`src/rtl/spi_pkg.sv`:
```
`timescale 1ns/1ps
`default_nettype none
// ============================================================================
// Module      : spi_pkg
// Description : Shared types and constants for the SPI register-interface
//               initiator: frame layout, command layout, controller states.
// Revision    : 1.0 - initial release
// ============================================================================
package spi_pkg;

  localparam int FRAME_BITS = 16;
  localparam int CMD_BITS   = 8;

  typedef struct packed {
    logic       is_write;
    logic [6:0] addr;
  } spi_cmd_t;

  typedef struct packed {
    spi_cmd_t                         cmd;
    logic [FRAME_BITS-CMD_BITS-1:0]   data;
  } spi_frame_t;

  typedef enum logic [2:0] {
    IDLE  = 3'd0,
    SETUP = 3'd1,
    SHIFT = 3'd2,
    HOLD  = 3'd3,
    GAP   = 3'd4
  } ctrl_state_t;

  // Reads carry a zero data byte so the peripheral sees a well-defined frame.
  function automatic spi_frame_t build_frame(input logic       is_write,
                                             input logic [6:0] addr,
                                             input logic [7:0] wdata);
    spi_frame_t f;
    f.cmd.is_write = is_write;
    f.cmd.addr     = addr;
    f.data         = is_write ? wdata : 8'h00;
    return f;
  endfunction

endpackage
`default_nettype wire

```
`src/rtl/spi_clk_div.sv`:
```
`timescale 1ns/1ps
`default_nettype none
// ============================================================================
// Module      : spi_clk_div
// Description : Free-running divider counting 0..CLK_DIV-1 while i_run is
//               high; emits a one-cycle tick on the terminal count and is
//               held cleared while i_run is low.
// Revision    : 1.0 - initial release
// ============================================================================
module spi_clk_div #(
  parameter int CLK_DIV = 4
) (
  input  logic clk,
  input  logic rst,
  input  logic i_run,
  output logic o_tick
);

  localparam logic [7:0] c_LAST = 8'(CLK_DIV - 1);

  logic [7:0] r_div_cnt;

  assign o_tick = i_run && (r_div_cnt == c_LAST);

  // Count while running, wrap on terminal count, clear when stopped.
  always_ff @(posedge clk or posedge rst) begin
    if (rst) begin
      r_div_cnt <= '0;
    end else if (!i_run || o_tick) begin
      r_div_cnt <= '0;
    end else begin
      r_div_cnt <= r_div_cnt + 8'd1;
    end
  end

endmodule
`default_nettype wire

```
`src/rtl/spi_controller.sv`:
```
`timescale 1ns/1ps
`default_nettype none
// ============================================================================
// Module      : spi_controller
// Description : Mode-0 SPI initiator. Accepts one register request via
//               valid/ready, shifts out {write, addr[6:0], data[7:0]} MSB
//               first with an active-high cs, and captures the second byte
//               from poci for reads.
//               Build option SPI_CTRL_READ_EN: when defined, read data is
//               captured and returned on rsp_valid/rsp_rdata; when undefined
//               the capture path is absent and the response outputs are 0.
// Revision    : 1.0 - initial release
// ============================================================================
module spi_controller
  import spi_pkg::*;
#(
  parameter int CLK_DIV = 4
) (
  input  logic       sys_clk,
  input  logic       rst,
  input  logic       req_valid,
  output logic       req_ready,
  input  logic       req_write,
  input  logic [6:0] req_addr,
  input  logic [7:0] req_wdata,
  output logic       rsp_valid,
  output logic [7:0] rsp_rdata,
  output logic       busy,
  output logic       spi_clk,
  output logic       cs,
  output logic       pico,
  input  logic       poci
);

  ctrl_state_t           r_state;
  ctrl_state_t           w_state_nxt;
  logic                  w_tick;
  logic                  w_run;
  logic                  w_accept;
  logic                  w_fall;
  logic                  w_rise;
  logic                  w_shift_done;
  logic [FRAME_BITS-1:0] r_tx_shift;
  logic [3:0]            r_bit_cnt;
  logic                  r_sclk;

  assign w_run    = (r_state != IDLE);
  assign w_accept = req_valid && (r_state == IDLE);

  // In SHIFT the tick alternates between ending a high phase (fall) and
  // ending a low phase (rise). A low-phase tick with bit_cnt back at zero
  // means all 16 falls have happened and the frame is finished.
  assign w_fall       = (r_state == SHIFT) && w_tick && r_sclk;
  assign w_rise       = (r_state == SHIFT) && w_tick && !r_sclk && (r_bit_cnt != 4'd0);
  assign w_shift_done = (r_state == SHIFT) && w_tick && !r_sclk && (r_bit_cnt == 4'd0);

  spi_clk_div #(
    .CLK_DIV (CLK_DIV)
  ) u_clk_div (
    .clk    (sys_clk),
    .rst    (rst),
    .i_run  (w_run),
    .o_tick (w_tick)
  );

  // Next-state logic: every move after IDLE waits for the divider tick.
  always_comb begin
    w_state_nxt = r_state;
    unique case (r_state)
      IDLE:    if (req_valid)    w_state_nxt = SETUP;
      SETUP:   if (w_tick)       w_state_nxt = SHIFT;
      SHIFT:   if (w_shift_done) w_state_nxt = HOLD;
      HOLD:    if (w_tick)       w_state_nxt = GAP;
      GAP:     if (w_tick)       w_state_nxt = IDLE;
      default:                   w_state_nxt = IDLE;
    endcase
  end

  // State register.
  always_ff @(posedge sys_clk or posedge rst) begin
    if (rst) begin
      r_state <= IDLE;
    end else begin
      r_state <= w_state_nxt;
    end
  end

  // Transmit shifter, bit counter and serial clock phase.
  always_ff @(posedge sys_clk or posedge rst) begin
    if (rst) begin
      r_tx_shift <= '0;
      r_bit_cnt  <= '0;
      r_sclk     <= 1'b0;
    end else begin
      if (w_accept) begin
        r_tx_shift <= build_frame(req_write, req_addr, req_wdata);
        r_bit_cnt  <= '0;
      end
      // First rising edge of the frame closes the SETUP phase.
      if ((r_state == SETUP) && w_tick) begin
        r_sclk <= 1'b1;
      end
      if (w_fall) begin
        r_sclk     <= 1'b0;
        r_tx_shift <= {r_tx_shift[FRAME_BITS-2:0], 1'b0};
        r_bit_cnt  <= r_bit_cnt + 4'd1;
      end
      if (w_rise) begin
        r_sclk <= 1'b1;
      end
    end
  end

`ifdef SPI_CTRL_READ_EN
  logic       r_is_write;
  logic [7:0] r_rx_shift;
  logic [7:0] r_rsp_rdata;
  logic       r_rsp_valid;

  // Capture poci on rising edges of the data byte; publish it leaving HOLD.
  always_ff @(posedge sys_clk or posedge rst) begin
    if (rst) begin
      r_is_write  <= 1'b0;
      r_rx_shift  <= '0;
      r_rsp_rdata <= '0;
      r_rsp_valid <= 1'b0;
    end else begin
      r_rsp_valid <= 1'b0;
      if (w_accept) begin
        r_is_write <= req_write;
      end
      if (w_rise && r_bit_cnt[3]) begin
        r_rx_shift <= {r_rx_shift[6:0], poci};
      end
      if ((r_state == HOLD) && w_tick && !r_is_write) begin
        r_rsp_rdata <= r_rx_shift;
        r_rsp_valid <= 1'b1;
      end
    end
  end

  assign rsp_valid = r_rsp_valid;
  assign rsp_rdata = r_rsp_rdata;
`else
  logic w_unused_poci;
  assign w_unused_poci = poci;
  assign rsp_valid     = 1'b0;
  assign rsp_rdata     = 8'h00;
`endif

  assign req_ready = (r_state == IDLE);
  assign busy      = (r_state != IDLE);
  assign spi_clk   = r_sclk;
  assign cs        = (r_state == SETUP) || (r_state == SHIFT) || (r_state == HOLD);
  assign pico      = ((r_state == SETUP) || (r_state == SHIFT)) && r_tx_shift[FRAME_BITS-1];

endmodule
`default_nettype wire

```
`config.mk`:
```
export PLATFORM = ihp-sg13g2
export DESIGN_NAME = spi_controller
export DESIGN_NICKNAME = d
export VERILOG_FILES = /design/src/rtl/spi_pkg.sv /design/src/rtl/spi_clk_div.sv /design/src/rtl/spi_controller.sv
export SDC_FILE = /design/constraint.sdc
export NUM_CORES = 1
export LEC_CHECK = 0
export BUFFER_PORTS_ARGS = -buffer_cell sg13g2_buf_2
export CORE_UTILIZATION = 45
export CTS_CLUSTER_DIAMETER = 100
export DETAILED_ROUTE_END_ITERATION = 16
export PLACE_DENSITY = 0.68
export SLEW_MARGIN = 20
export SYNTH_ARGS = -nofsm -noshare
export SYNTH_HDL_FRONTEND = slang
export SYNTH_HIERARCHICAL = 1
export SYNTH_SLANG_ARGS = --single-unit
```
`constraint.sdc`:
```
create_clock -name sys_clk -period 2.31 [get_ports sys_clk]
set_input_delay 0.462 -clock sys_clk [delete_from_list [all_inputs] [get_ports sys_clk]]
set_output_delay 0.462 -clock sys_clk [all_outputs]
set_load 0.01 [all_outputs]
```
==> results of run 1 <==
## stage by stage
stage	hold WS (ns)	instances	utilization, %	area [µm²]
floorplan	0.2774	194	-	3123
global placement	0.2897	213	48.71	3173
detailed placement	0.2910	213	48.71	3173
CTS	0.3045	222	50.71	3304
global route	0.3130	222	50.71	3304
finish	0.3028	222	50.71	3304
## layer usage
layer / part of all wire [%] / vias to the layer above / track usage [%]
Metal5: 0 / - / 0
Metal1: - / 706 / -
Metal4: 1.1 / 0 / 0
Metal3: 49 / 7 / 9.213
Metal2: 50 / 542 / 12.88
## kinds of logic after synthesis
group                  synth area share [%]
buffers and inverters                 13.44
other                                0.2369
flip-flops                            51.16
XOR/XNOR                              3.790
AO/OA/AOI/OAI                         15.44
AND/OR/NAND/NOR                       15.93
## area by class of cell
cell class / instances / area, µm²
multi-input cells: 107 / 1078
fillers: 394 / 3211
repair buffers: 37 / 310.3
inverters: 28 / 152.4
clock buffers: 9 / 130.6
flip-flops and latches: 32 / 1568
tie cells: 9 / 65.32
## state kept, by name, indices dropped and copies added (netlist names)
name and flops:
r_tx_shift 16, u_clk_div/r_div_cnt 8, r_bit_cnt 4, r_state 3, spi_clk 1
## worst max-delay path by stage
stage | endpoint | slack (ns)
CTS | r_tx_shift[7] | 0.51
detailed placement | r_tx_shift[8] | 0.53
finish | r_tx_shift[7] | 0.53
floorplan | r_tx_shift[10] | 0.70
global route | r_tx_shift[7] | 0.21
global placement | r_tx_shift[7] | 0.53
## report_power, final
part / internal [µW] / total, µW / switching (µW)
combinational: 159 / 355 / 196
clock: 142 / 271 / 128
sequential: 1020 / 1110 / 87.2
total: 1320 / 1730 / 412
## critical path: stages (launching register included)
cell and delay (ns):
dfrbpq_1 0.27, nor3_2 0.09, inv_1 0.07, nand2b_1 0.09
nor4_1 0.19, nand2b_1 0.20, nor4_2 0.27, or2_2 0.21
buf_1 0.18, o21ai_1 0.10
## placed cells by master (no fill, tap or decap), types with 3 or more instances in the layout
cell type,n
nand2b_1,3
inv_1,28
nand3_1,4
nor3_1,5
buf_2,23
a22oi_1,15
xnor2_1,6
and2_1,8
nand2_1,8
a21oi_1,5
tielo,9
buf_1,14
buf_4,9
o21ai_1,26
nor4_1,3
dfrbpq_1,32
nor2_1,8
==> out/metrics.yaml, run 1 <==
regToRegSetupSlack_ns: 0.53
cts.path.max_buffers: 2
ys_seq_elements: 32
viasPerCell: 5.653
postCtsSetupBuffers: 0
drt-initial-drc-count: 40
gp_congestion: 0.5533
setup_viol: 0
ys_top_cells_by_count: "32 x dfrbpq_1, 28 x inv_1, 26 x o21ai_1, 15 x a22oi_1, 9 x buf_1"
cts-root-buf: "buf_4"
netlist.area_leader.share_pct: 51.16
ys_top_cells_by_area: "dfrbpq_1 51%, o21ai_1 7.7%, buf_8 5.4%"
yosysTopAreaCell: "dfrbpq_1"
holdPathEnd: "r_tx_shift[11]"
ant_nets: 0
critPathRequiredTime_ns: 2.41
setup_ws_ns: 0.5296
avgSynthCellArea_um2: 16.48
p_per_area_mw_per_mm2: 524.5
cts_hold_buffers: 0
netlist_area_mm2: 0.003065
core_mm2: 0.006516
grt_max_degree: 9
worstReg2RegStart: "r_state[1]"
skew_ns: 0.003064
grt-ovfl-total: 0
synth.yosys.seq_area_share_pct: 51.16
first_global_vias: 1368
finalPower_uw: 1733
synth_most_common_cell: "dfrbpq_1"
cts.clk_slew.worst_paths_ns: 0.04
fp-row-count: 21
crit_type: "reg2reg"
hold_class: "reg2reg"
r2r_end: "r_tx_shift[7]"
hold_viol: 0
numPortBuffers: 23
wire_per_inst_um: 21.75
cts_buffers: 9
drc_errors: 0
grt_pass1_wl_um: 8143
fmax_ghz: 0.5617
area_growth_pct: 7.815
hpwl_um: 3655
start_kind: "flop"
post_cts_resized: 0
worstSkewPairLatency_ns: 0.22
cts.sinks: 32
vias: 1255
cp-startpoint: "r_state[1]"
slew_headroom_pct: 86.23
dieArea_mm2: 0.01381
die_w_um: 117.5
yosysWarnings: 4
cp-end-kind: "flop"
drive_above_1_share_pct: 17.12
drv_cap: 0
synth_cell_type_count: 27
vdd_ir_drop_max_mv: 7.961
cp_max_fo: 8
drv_fanout: 0
track_usage_pct: 5.416
fin_crit_ns: 1.780
hold_path_startpoint: "r_tx_shift[11]"
synth_cells: 186
antenna_cells: 0
firstDrtPassIters: 4
antenna_found_initial: 0
cp.arrival_ns: 1.88
tns_ns: 0
wl_um: 4829
rr_worst_depth: 9
power_leakage_uw: 0.2116
wl_metal3_um: 2348
cts_tree: "built"
pin_count: 34
worstMarginPinSlew_ns: 0.3453
taps: 0
fin_crit_sh_pct: 77.08
ys.flop_type: "dfrbpq_1"
holdPathStages: 2
die_y_um: 117.5
wl_metal2_um: 2428
h-tree-depth: 3
dp_worst_setup_slack_ns: 0.5286
initial_core_util_pct: 47.03
dr_wl_metal4_um: 52
final_nets: 244
rsz0062_at_grt: "no"
maxSlewViolCount: 0
status: "finished, final reports clean"
No activity file was read; power rests on OpenSTA's default activity.
==> run 2, diff against run 1 <==
--- a/config.mk
+++ b/config.mk
@@ -9,7 +9,7 @@
 export CORE_UTILIZATION = 45
 export CTS_CLUSTER_DIAMETER = 100
 export DETAILED_ROUTE_END_ITERATION = 16
-export PLACE_DENSITY = 0.68
+export PLACE_DENSITY = 0.7
 export SLEW_MARGIN = 20
 export SYNTH_ARGS = -nofsm -noshare
 export SYNTH_HDL_FRONTEND = slang
==> constraint.sdc (replaced) <==
create_clock -name sys_clk -period 1.5 [get_ports sys_clk]
set_input_delay 0.3 -clock sys_clk [delete_from_list [all_inputs] [get_ports sys_clk]]
set_output_delay 0.3 -clock sys_clk [all_outputs]
set_load 0.01 [all_outputs]
==> out/metrics.yaml, run 2 (synthesized netlist as in run 1, its figures left out) <==
multi_input_area_mm2: 0.001089  # was 0.001078 mm²
die_w_um: 117.5  # unchanged
h-tree-depth: 3  # unchanged
hold_viol: 0  # unchanged
fin_crit_sh_pct: 90.63  # was 77.08%
grt_util_metal2_pct: 13.23  # was 12.88%
gp_congestion: 0.4654  # was 0.5533
drc_errors: 0  # unchanged
cts_buffers: 9  # unchanged
cp_max_fo: 7  # was 8
viasPerCell: 5.715  # was 5.653
layout_commonest_cell: "dfrbpq_1"  # unchanged
grt_busiest_layer: "Metal2"  # unchanged
drt-initial-drc-count: 67  # was 40
worstPathCellList: "nor3_2 > inv_1 > nand2b_1 > nor4_2 > nand2b_1 > nor4_2 > buf_2 > buf_2 > a22oi_1 > o21ai_1"  # was nor3_2 > inv_1 > nand2b_1 > nor4_1 > nand2b_1 > nor4_2 > or2_2 > buf_1 > o21ai_1
drv_cap: 0  # unchanged
setup_viol: 0  # unchanged
die_y_um: 117.5  # unchanged
final_nets: 250  # was 244
power_leakage_uw: 0.2120  # was 0.2116 µW
p_comb_share_pct: 22.4  # was 20.5%
regToRegSetupSlack_ns: 0.14  # was 0.53 ns
hold_class: "in2reg"  # was reg2reg
cp.arrival_ns: 1.44  # was 1.88 ns
fmax_ghz: 0.7356  # was 0.5617 GHz
fin_crit_ns: 1.359  # was 1.780 ns
cts.sinks: 32  # unchanged
wire_per_inst_um: 21.39  # was 21.75 µm
start_kind: "flop"  # unchanged
status: "finished, final reports clean"  # unchanged
grt-ovfl-total: 0  # unchanged
grt_pass1_wl_um: 7992  # was 8143 µm
netSwitchingFraction_pct: 23.79  # was 23.77%
maxSlewViolCount: 0  # unchanged
mostFrequentLayoutCells: "32 x dfrbpq_1, 28 x inv_1, 27 x buf_2"  # was 32 x dfrbpq_1, 28 x inv_1, 26 x o21ai_1
worstMarginPinSlew_ns: 0.3842  # was 0.3453 ns
dieArea_mm2: 0.01381  # unchanged
largest_register: "r_tx_shift"  # unchanged
seqCellArea_mm2: 0.001568  # unchanged
skew_ns: 0.005210  # was 0.003064 ns
seqPwrFrac_pct: 62.5  # was 63.9%
vias: 1303  # was 1255
pin_count: 34  # unchanged
hpwl_um: 3652  # was 3655 µm
numPortBuffers: 23  # unchanged
rr_worst_depth: 10  # was 9
grt_max_degree: 9  # unchanged
setup_ws_ns: 0.1405  # was 0.5296 ns
dp_worst_setup_slack_ns: 0.04281  # was 0.5286 ns
taps: 0  # unchanged
antenna_cells: 0  # unchanged
worstSkewPairLatency_ns: 0.21  # was 0.22 ns
cts.path.max_buffers: 2  # unchanged
antenna_found_initial: 0  # unchanged
cts_tree: "built"  # unchanged
ant_nets: 0  # unchanged
first_global_vias: 1374  # was 1368
grt_use_metal4_pct: 0  # unchanged
critPathRequiredTime_ns: 1.58  # was 2.41 ns
initial_core_util_pct: 47.03  # unchanged
rsz0062_at_grt: "no"  # unchanged
slowest_stage: "dfrbpq_1"  # unchanged
cp_slowest_stage_delay_ns: 0.19  # was 0.27 ns
wl_um: 4878  # was 4829 µm
grt_util_metal3_pct: 8.361  # was 9.213%
slew_headroom_pct: 84.68  # was 86.23%
holdPathEnd: "r_tx_shift[0]"  # was r_tx_shift[11]
cp-end-kind: "flop"  # unchanged
crit_type: "reg2reg"  # unchanged
hold_path_startpoint: "req_wdata[0]"  # was r_tx_shift[11]
drive_above_1_share_pct: 18.86  # was 17.12%
fillerInstances: 381  # was 394
drv_fanout: 0  # unchanged
cts.clk_slew.worst_paths_ns: 0.04  # about the same
worstReg2RegStart: "r_state[0]"  # was r_state[1]
firstDrtPassIters: 4  # unchanged
cts-root-buf: "buf_4"  # unchanged
area_growth_pct: 9.828  # was 7.815%
core_mm2: 0.006516  # unchanged
p_int_uw: 2051  # was 1321 µW
vdd_ir_drop_max_mv: 4.111  # was 7.961 mV
track_usage_pct: 5.245  # was 5.416%
holdPathStages: 3  # was 2
p_switching_uw: 640.4  # was 411.9 µW
fp-row-count: 21  # unchanged
reg.largest.list: "r_tx_shift: 16 flops, u_clk_div/r_div_cnt: 8 flops, r_bit_cnt: 4 flops"  # unchanged
r2r_end: "r_tx_shift[6]"  # was r_tx_shift[7]
largest_reg_flops: 16  # unchanged
p_per_area_mw_per_mm2: 799.8  # was 524.5 mW/mm²
tns_ns: 0  # unchanged
power_frac_clock_pct: 15.1  # was 15.6%
hold_ws_ns: 0.2535  # was 0.3028 ns
-- run 2: layer usage --
metal | wire [µm] | vias to the layer above
Metal1 | - | 721
Metal3 | 2191 | 22
Metal4 | 79 | 0
Metal5 | 0 | -
Metal2 | 2606 | 560
-- run 2: cell type report --
class / instances / area share (%)
tie: 9 / 1.941
clock buffer: 9 / 3.881
inverter: 28 / 4.528
timing repair buffer: 43 / 10.73
sequential: 32 / 46.58
multi-input combinational: 107 / 32.35
-- run 2: per-stage QoR --
| stage | std cells | total power [µW] | cell area, µm² | utilization [%] |
|---|---|---|---|---|
| finish | 228 | 2692 | 3366 | 51.66 |
| global route | 228 | 2849 | 3366 | 51.66 |
| CTS | 226 | 2704 | 3346 | 51.35 |
| detailed placement | 217 | 2290 | 3215 | 49.35 |
| global placement | 217 | 2273 | 3215 | 49.35 |
| floorplan | 194 | 2179 | 3133 | - |
-- run 2: worst max path at each step --
stage	from	end
after floorplan	r_state[1]	r_tx_shift[10]
after global placement	r_state[1]	r_tx_shift[6]
after detailed placement	r_state[0]	r_tx_shift[7]
after CTS	r_state[0]	r_tx_shift[6]
after global routing	r_state[0]	r_tx_shift[13]
final	r_state[0]	r_tx_shift[6]
-- run 2: critical path, delay by kind of cell, from the launching register on --
kind / cells / cell delay (ns)
AND/OR/NAND/NOR: 5 / 0.57
flip-flops: 1 / 0.19
buffers and inverters: 3 / 0.32
AO/OA/AOI/OAI: 2 / 0.15
-- run 2: timing repair --
action                     4_1_cts  5_1_grt
setup buffers                    0        2
resized for setup                0        3
setup endpoints to repair        0       15
hold buffers                     0        0
-- run 2: power by group through the flow --
stage               registers, µW  clock network [µW]  logic [µW]
global placement             1690                   0         583
finish                       1680                 406         603
floorplan                    1670                   0         509
CTS                          1680                 418         601
detailed placement           1700                   0         591
global route                 1710                 455         685
==> run 3, diff against run 2 <==
--- a/config.mk
+++ b/config.mk
@@ -6,10 +6,10 @@
 export NUM_CORES = 1
 export LEC_CHECK = 0
 export BUFFER_PORTS_ARGS = -buffer_cell sg13g2_buf_2
-export CORE_UTILIZATION = 45
+export CAP_MARGIN = 0
+export CORE_UTILIZATION = 35
 export CTS_CLUSTER_DIAMETER = 100
 export DETAILED_ROUTE_END_ITERATION = 16
-export PLACE_DENSITY = 0.7
 export SLEW_MARGIN = 20
 export SYNTH_ARGS = -nofsm -noshare
 export SYNTH_HDL_FRONTEND = slang
==> out/metrics.yaml, run 3 (synthesized netlist as in run 1, its figures left out) <==
wire_per_inst_um: 21.75  # was 21.39 µm
drive_above_1_share_pct: 19.30  # was 18.86%
mostFrequentLayoutCells: "31 x dfrbpq_1, 28 x inv_1, 26 x o21ai_1"  # was 32 x dfrbpq_1, 28 x inv_1, 27 x buf_2
dpl_cell_area_mm2: 0.003237  # was 0.003215 mm²
cts_tree: "built"  # unchanged
slew_headroom_pct: 85.88  # was 84.68%
cts.path.max_buffers: 2  # unchanged
core_mm2: 0.008448  # was 0.006516 mm²
h-tree-depth: 3  # unchanged
rsz0062_at_grt: "no"  # unchanged
pin_count: 34  # unchanged
cts.sinks: 32  # unchanged
start_kind: "flop"  # unchanged
drt-initial-drc-count: 39  # was 67
wl_metal3_um: 2121  # was 2191 µm
wl_metal2_um: 2762  # was 2606 µm
fin_crit_ns: 1.348  # was 1.359 ns
grt-ovfl-total: 0  # unchanged
cp.arrival_ns: 1.44  # about the same
vdd_ir_drop_max_mv: 7.986  # was 4.111 mV
hold_viol: 0  # unchanged
viasPerCell: 5.667  # was 5.715
hold_ws_ns: 0.2463  # was 0.2535 ns
largest_register: "r_tx_shift"  # unchanged
hold_class: "in2reg"  # unchanged
gp_congestion: 0.4726  # was 0.4654
largest_reg_flops: 16  # unchanged
power_leakage_uw: 0.3304  # was 0.2120 µW
worstSkewPairLatency_ns: 0.22  # was 0.21 ns
firstDrtPassIters: 4  # unchanged
fin_crit_sh_pct: 89.86  # was 90.63%
drv_cap: 0  # unchanged
wl_um: 4958  # was 4878 µm
first_global_vias: 1361  # was 1374
antenna_found_initial: 0  # unchanged
slowest_stage: "dfrbpq_1"  # unchanged
fin_util_pct: 40.06  # was 51.66%
reg.largest.list: "r_tx_shift: 16 flops, u_clk_div/r_div_cnt: 8 flops, r_bit_cnt: 4 flops"  # unchanged
numPortBuffers: 23  # unchanged
hpwl_um: 3715  # was 3652 µm
crit_type: "reg2reg"  # unchanged
dr.max_layer_used: "Metal4"  # unchanged
status: "finished, final reports clean"  # unchanged
taps: 0  # unchanged
p_per_area_mw_per_mm2: 797.0  # was 799.8 mW/mm²
cp-end-kind: "flop"  # unchanged
worstMarginPinSlew_ns: 0.3540  # was 0.3842 ns
fp-row-count: 24  # was 21
track_usage_pct: 4.396  # was 5.245%
critPathRequiredTime_ns: 1.59  # was 1.58 ns
drv_fanout: 0  # unchanged
fmax_ghz: 0.7419  # was 0.7356 GHz
area_growth_pct: 10.42  # was 9.828%
dr_wl_metal4_um: 74  # was 79 µm
grt_pass1_wl_um: 7840  # was 7992 µm
final_area_mm2: 0.003384  # was 0.003366 mm²
tns_ns: 0  # unchanged
final_nets: 250  # unchanged
rr_worst_depth: 8  # was 10
drc_errors: 0  # unchanged
grt_max_degree: 9  # unchanged
skew_ns: 0.006175  # was 0.005210 ns
setup_viol: 0  # unchanged
die_y_um: 128.6  # was 117.5 µm
cts-root-buf: "buf_4"  # unchanged
cp_common_cell: "nor4_2"
die_w_um: 128.6  # was 117.5 µm
maxSlewViolCount: 0  # unchanged
cp_max_fo: 8  # was 7
antenna_cells: 0  # unchanged
dieArea_mm2: 0.01653  # was 0.01381 mm²
layout_commonest_cell: "dfrbpq_1"  # unchanged
vias: 1292  # was 1303
cts.clk_slew.worst_paths_ns: 0.04  # about the same
finalPower_uw: 2697  # was 2692 µW
cts_hold_buffers: 0  # unchanged
holdPathStages: 3  # unchanged
ant_nets: 0  # unchanged
initial_core_util_pct: 36.28  # was 47.03%
cts_buffers: 9  # unchanged
worstPathCellList: "nand2_1 > nor4_2 > nand2b_1 > nor4_2 > buf_2 > buf_4 > a22oi_1 > o21ai_1"  # was nor3_2 > inv_1 > nand2b_1 > nor4_2 > nand2b_1 > nor4_2 > buf_2 > buf_2 > a22oi_1 > o21ai_1
cp_slowest_stage_delay_ns: 0.23  # was 0.19 ns
-- run 3: changes by cell type in the layout (fill, tap and decap cells not counted) --
cell and delta:
dfrbpq_1 -1, buf_4 +3, dfrbpq_2 +1, buf_2 -3
-- run 3: critical path: cells and delay by family, from the launching register on --
family / cells / cell delay [ns]
and+or+nand+nor: 4 / 0.58
DFF: 1 / 0.23
AOI/OAI and AO/OA: 2 / 0.14
buffers and inverters: 2 / 0.26
-- run 3: what timing repair did --
action / in CTS / in global routing
setup buffers: 0 / 2
endpoints found under the setup margin: 0 / 16
resized for setup: 0 / 1
-- run 3: worst paths after layout --
kind	slack (ns)	startpoint	end
min in group asynchronous	0.40	rst	r_bit_cnt[0]
hold / removal	0.25	req_wdata[0]	r_tx_shift[0]
hold reg to reg	0.30	r_tx_shift[13]	r_tx_shift[13]
setup / recovery	0.15	u_clk_div/r_div_cnt[0]	r_tx_shift[11]
max in group asynchronous	0.84	rst	r_bit_cnt[3]
setup reg to reg	0.15	u_clk_div/r_div_cnt[0]	r_tx_shift[11]
-- run 3: per-layer routing --
metal	up-vias	GRT usage [%]
Metal1	721	-
Metal3	13	6.580
Metal4	0	0
Metal2	558	11.60
Metal5	-	0
-- run 3: report_power, final --
group	switching (µW)	internal, µW	total, µW
combinational	329	268	596
sequential	115	1570	1690
clock	195	219	414
total	638	2060	2700
-- run 3: through the flow --
step,cells,worst slack [ns]
after detailed placement,217,0.1084
final,228,0.1521
after global routing,228,0.01173
after global placement,217,0.1404
after floorplan,194,0.04261
after CTS,226,0.08985
-- run 3: area by class of cell --
type                            instances  area, µm²
Fill cell                             539       5064
Multi-Input combinational cell        107       1089
Tie cell                                9      65.32
Timing Repair Buffer                   43      377.4
Sequential cell                        32       1569
Inverter                               28      152.4
Clock buffer                            9      130.6
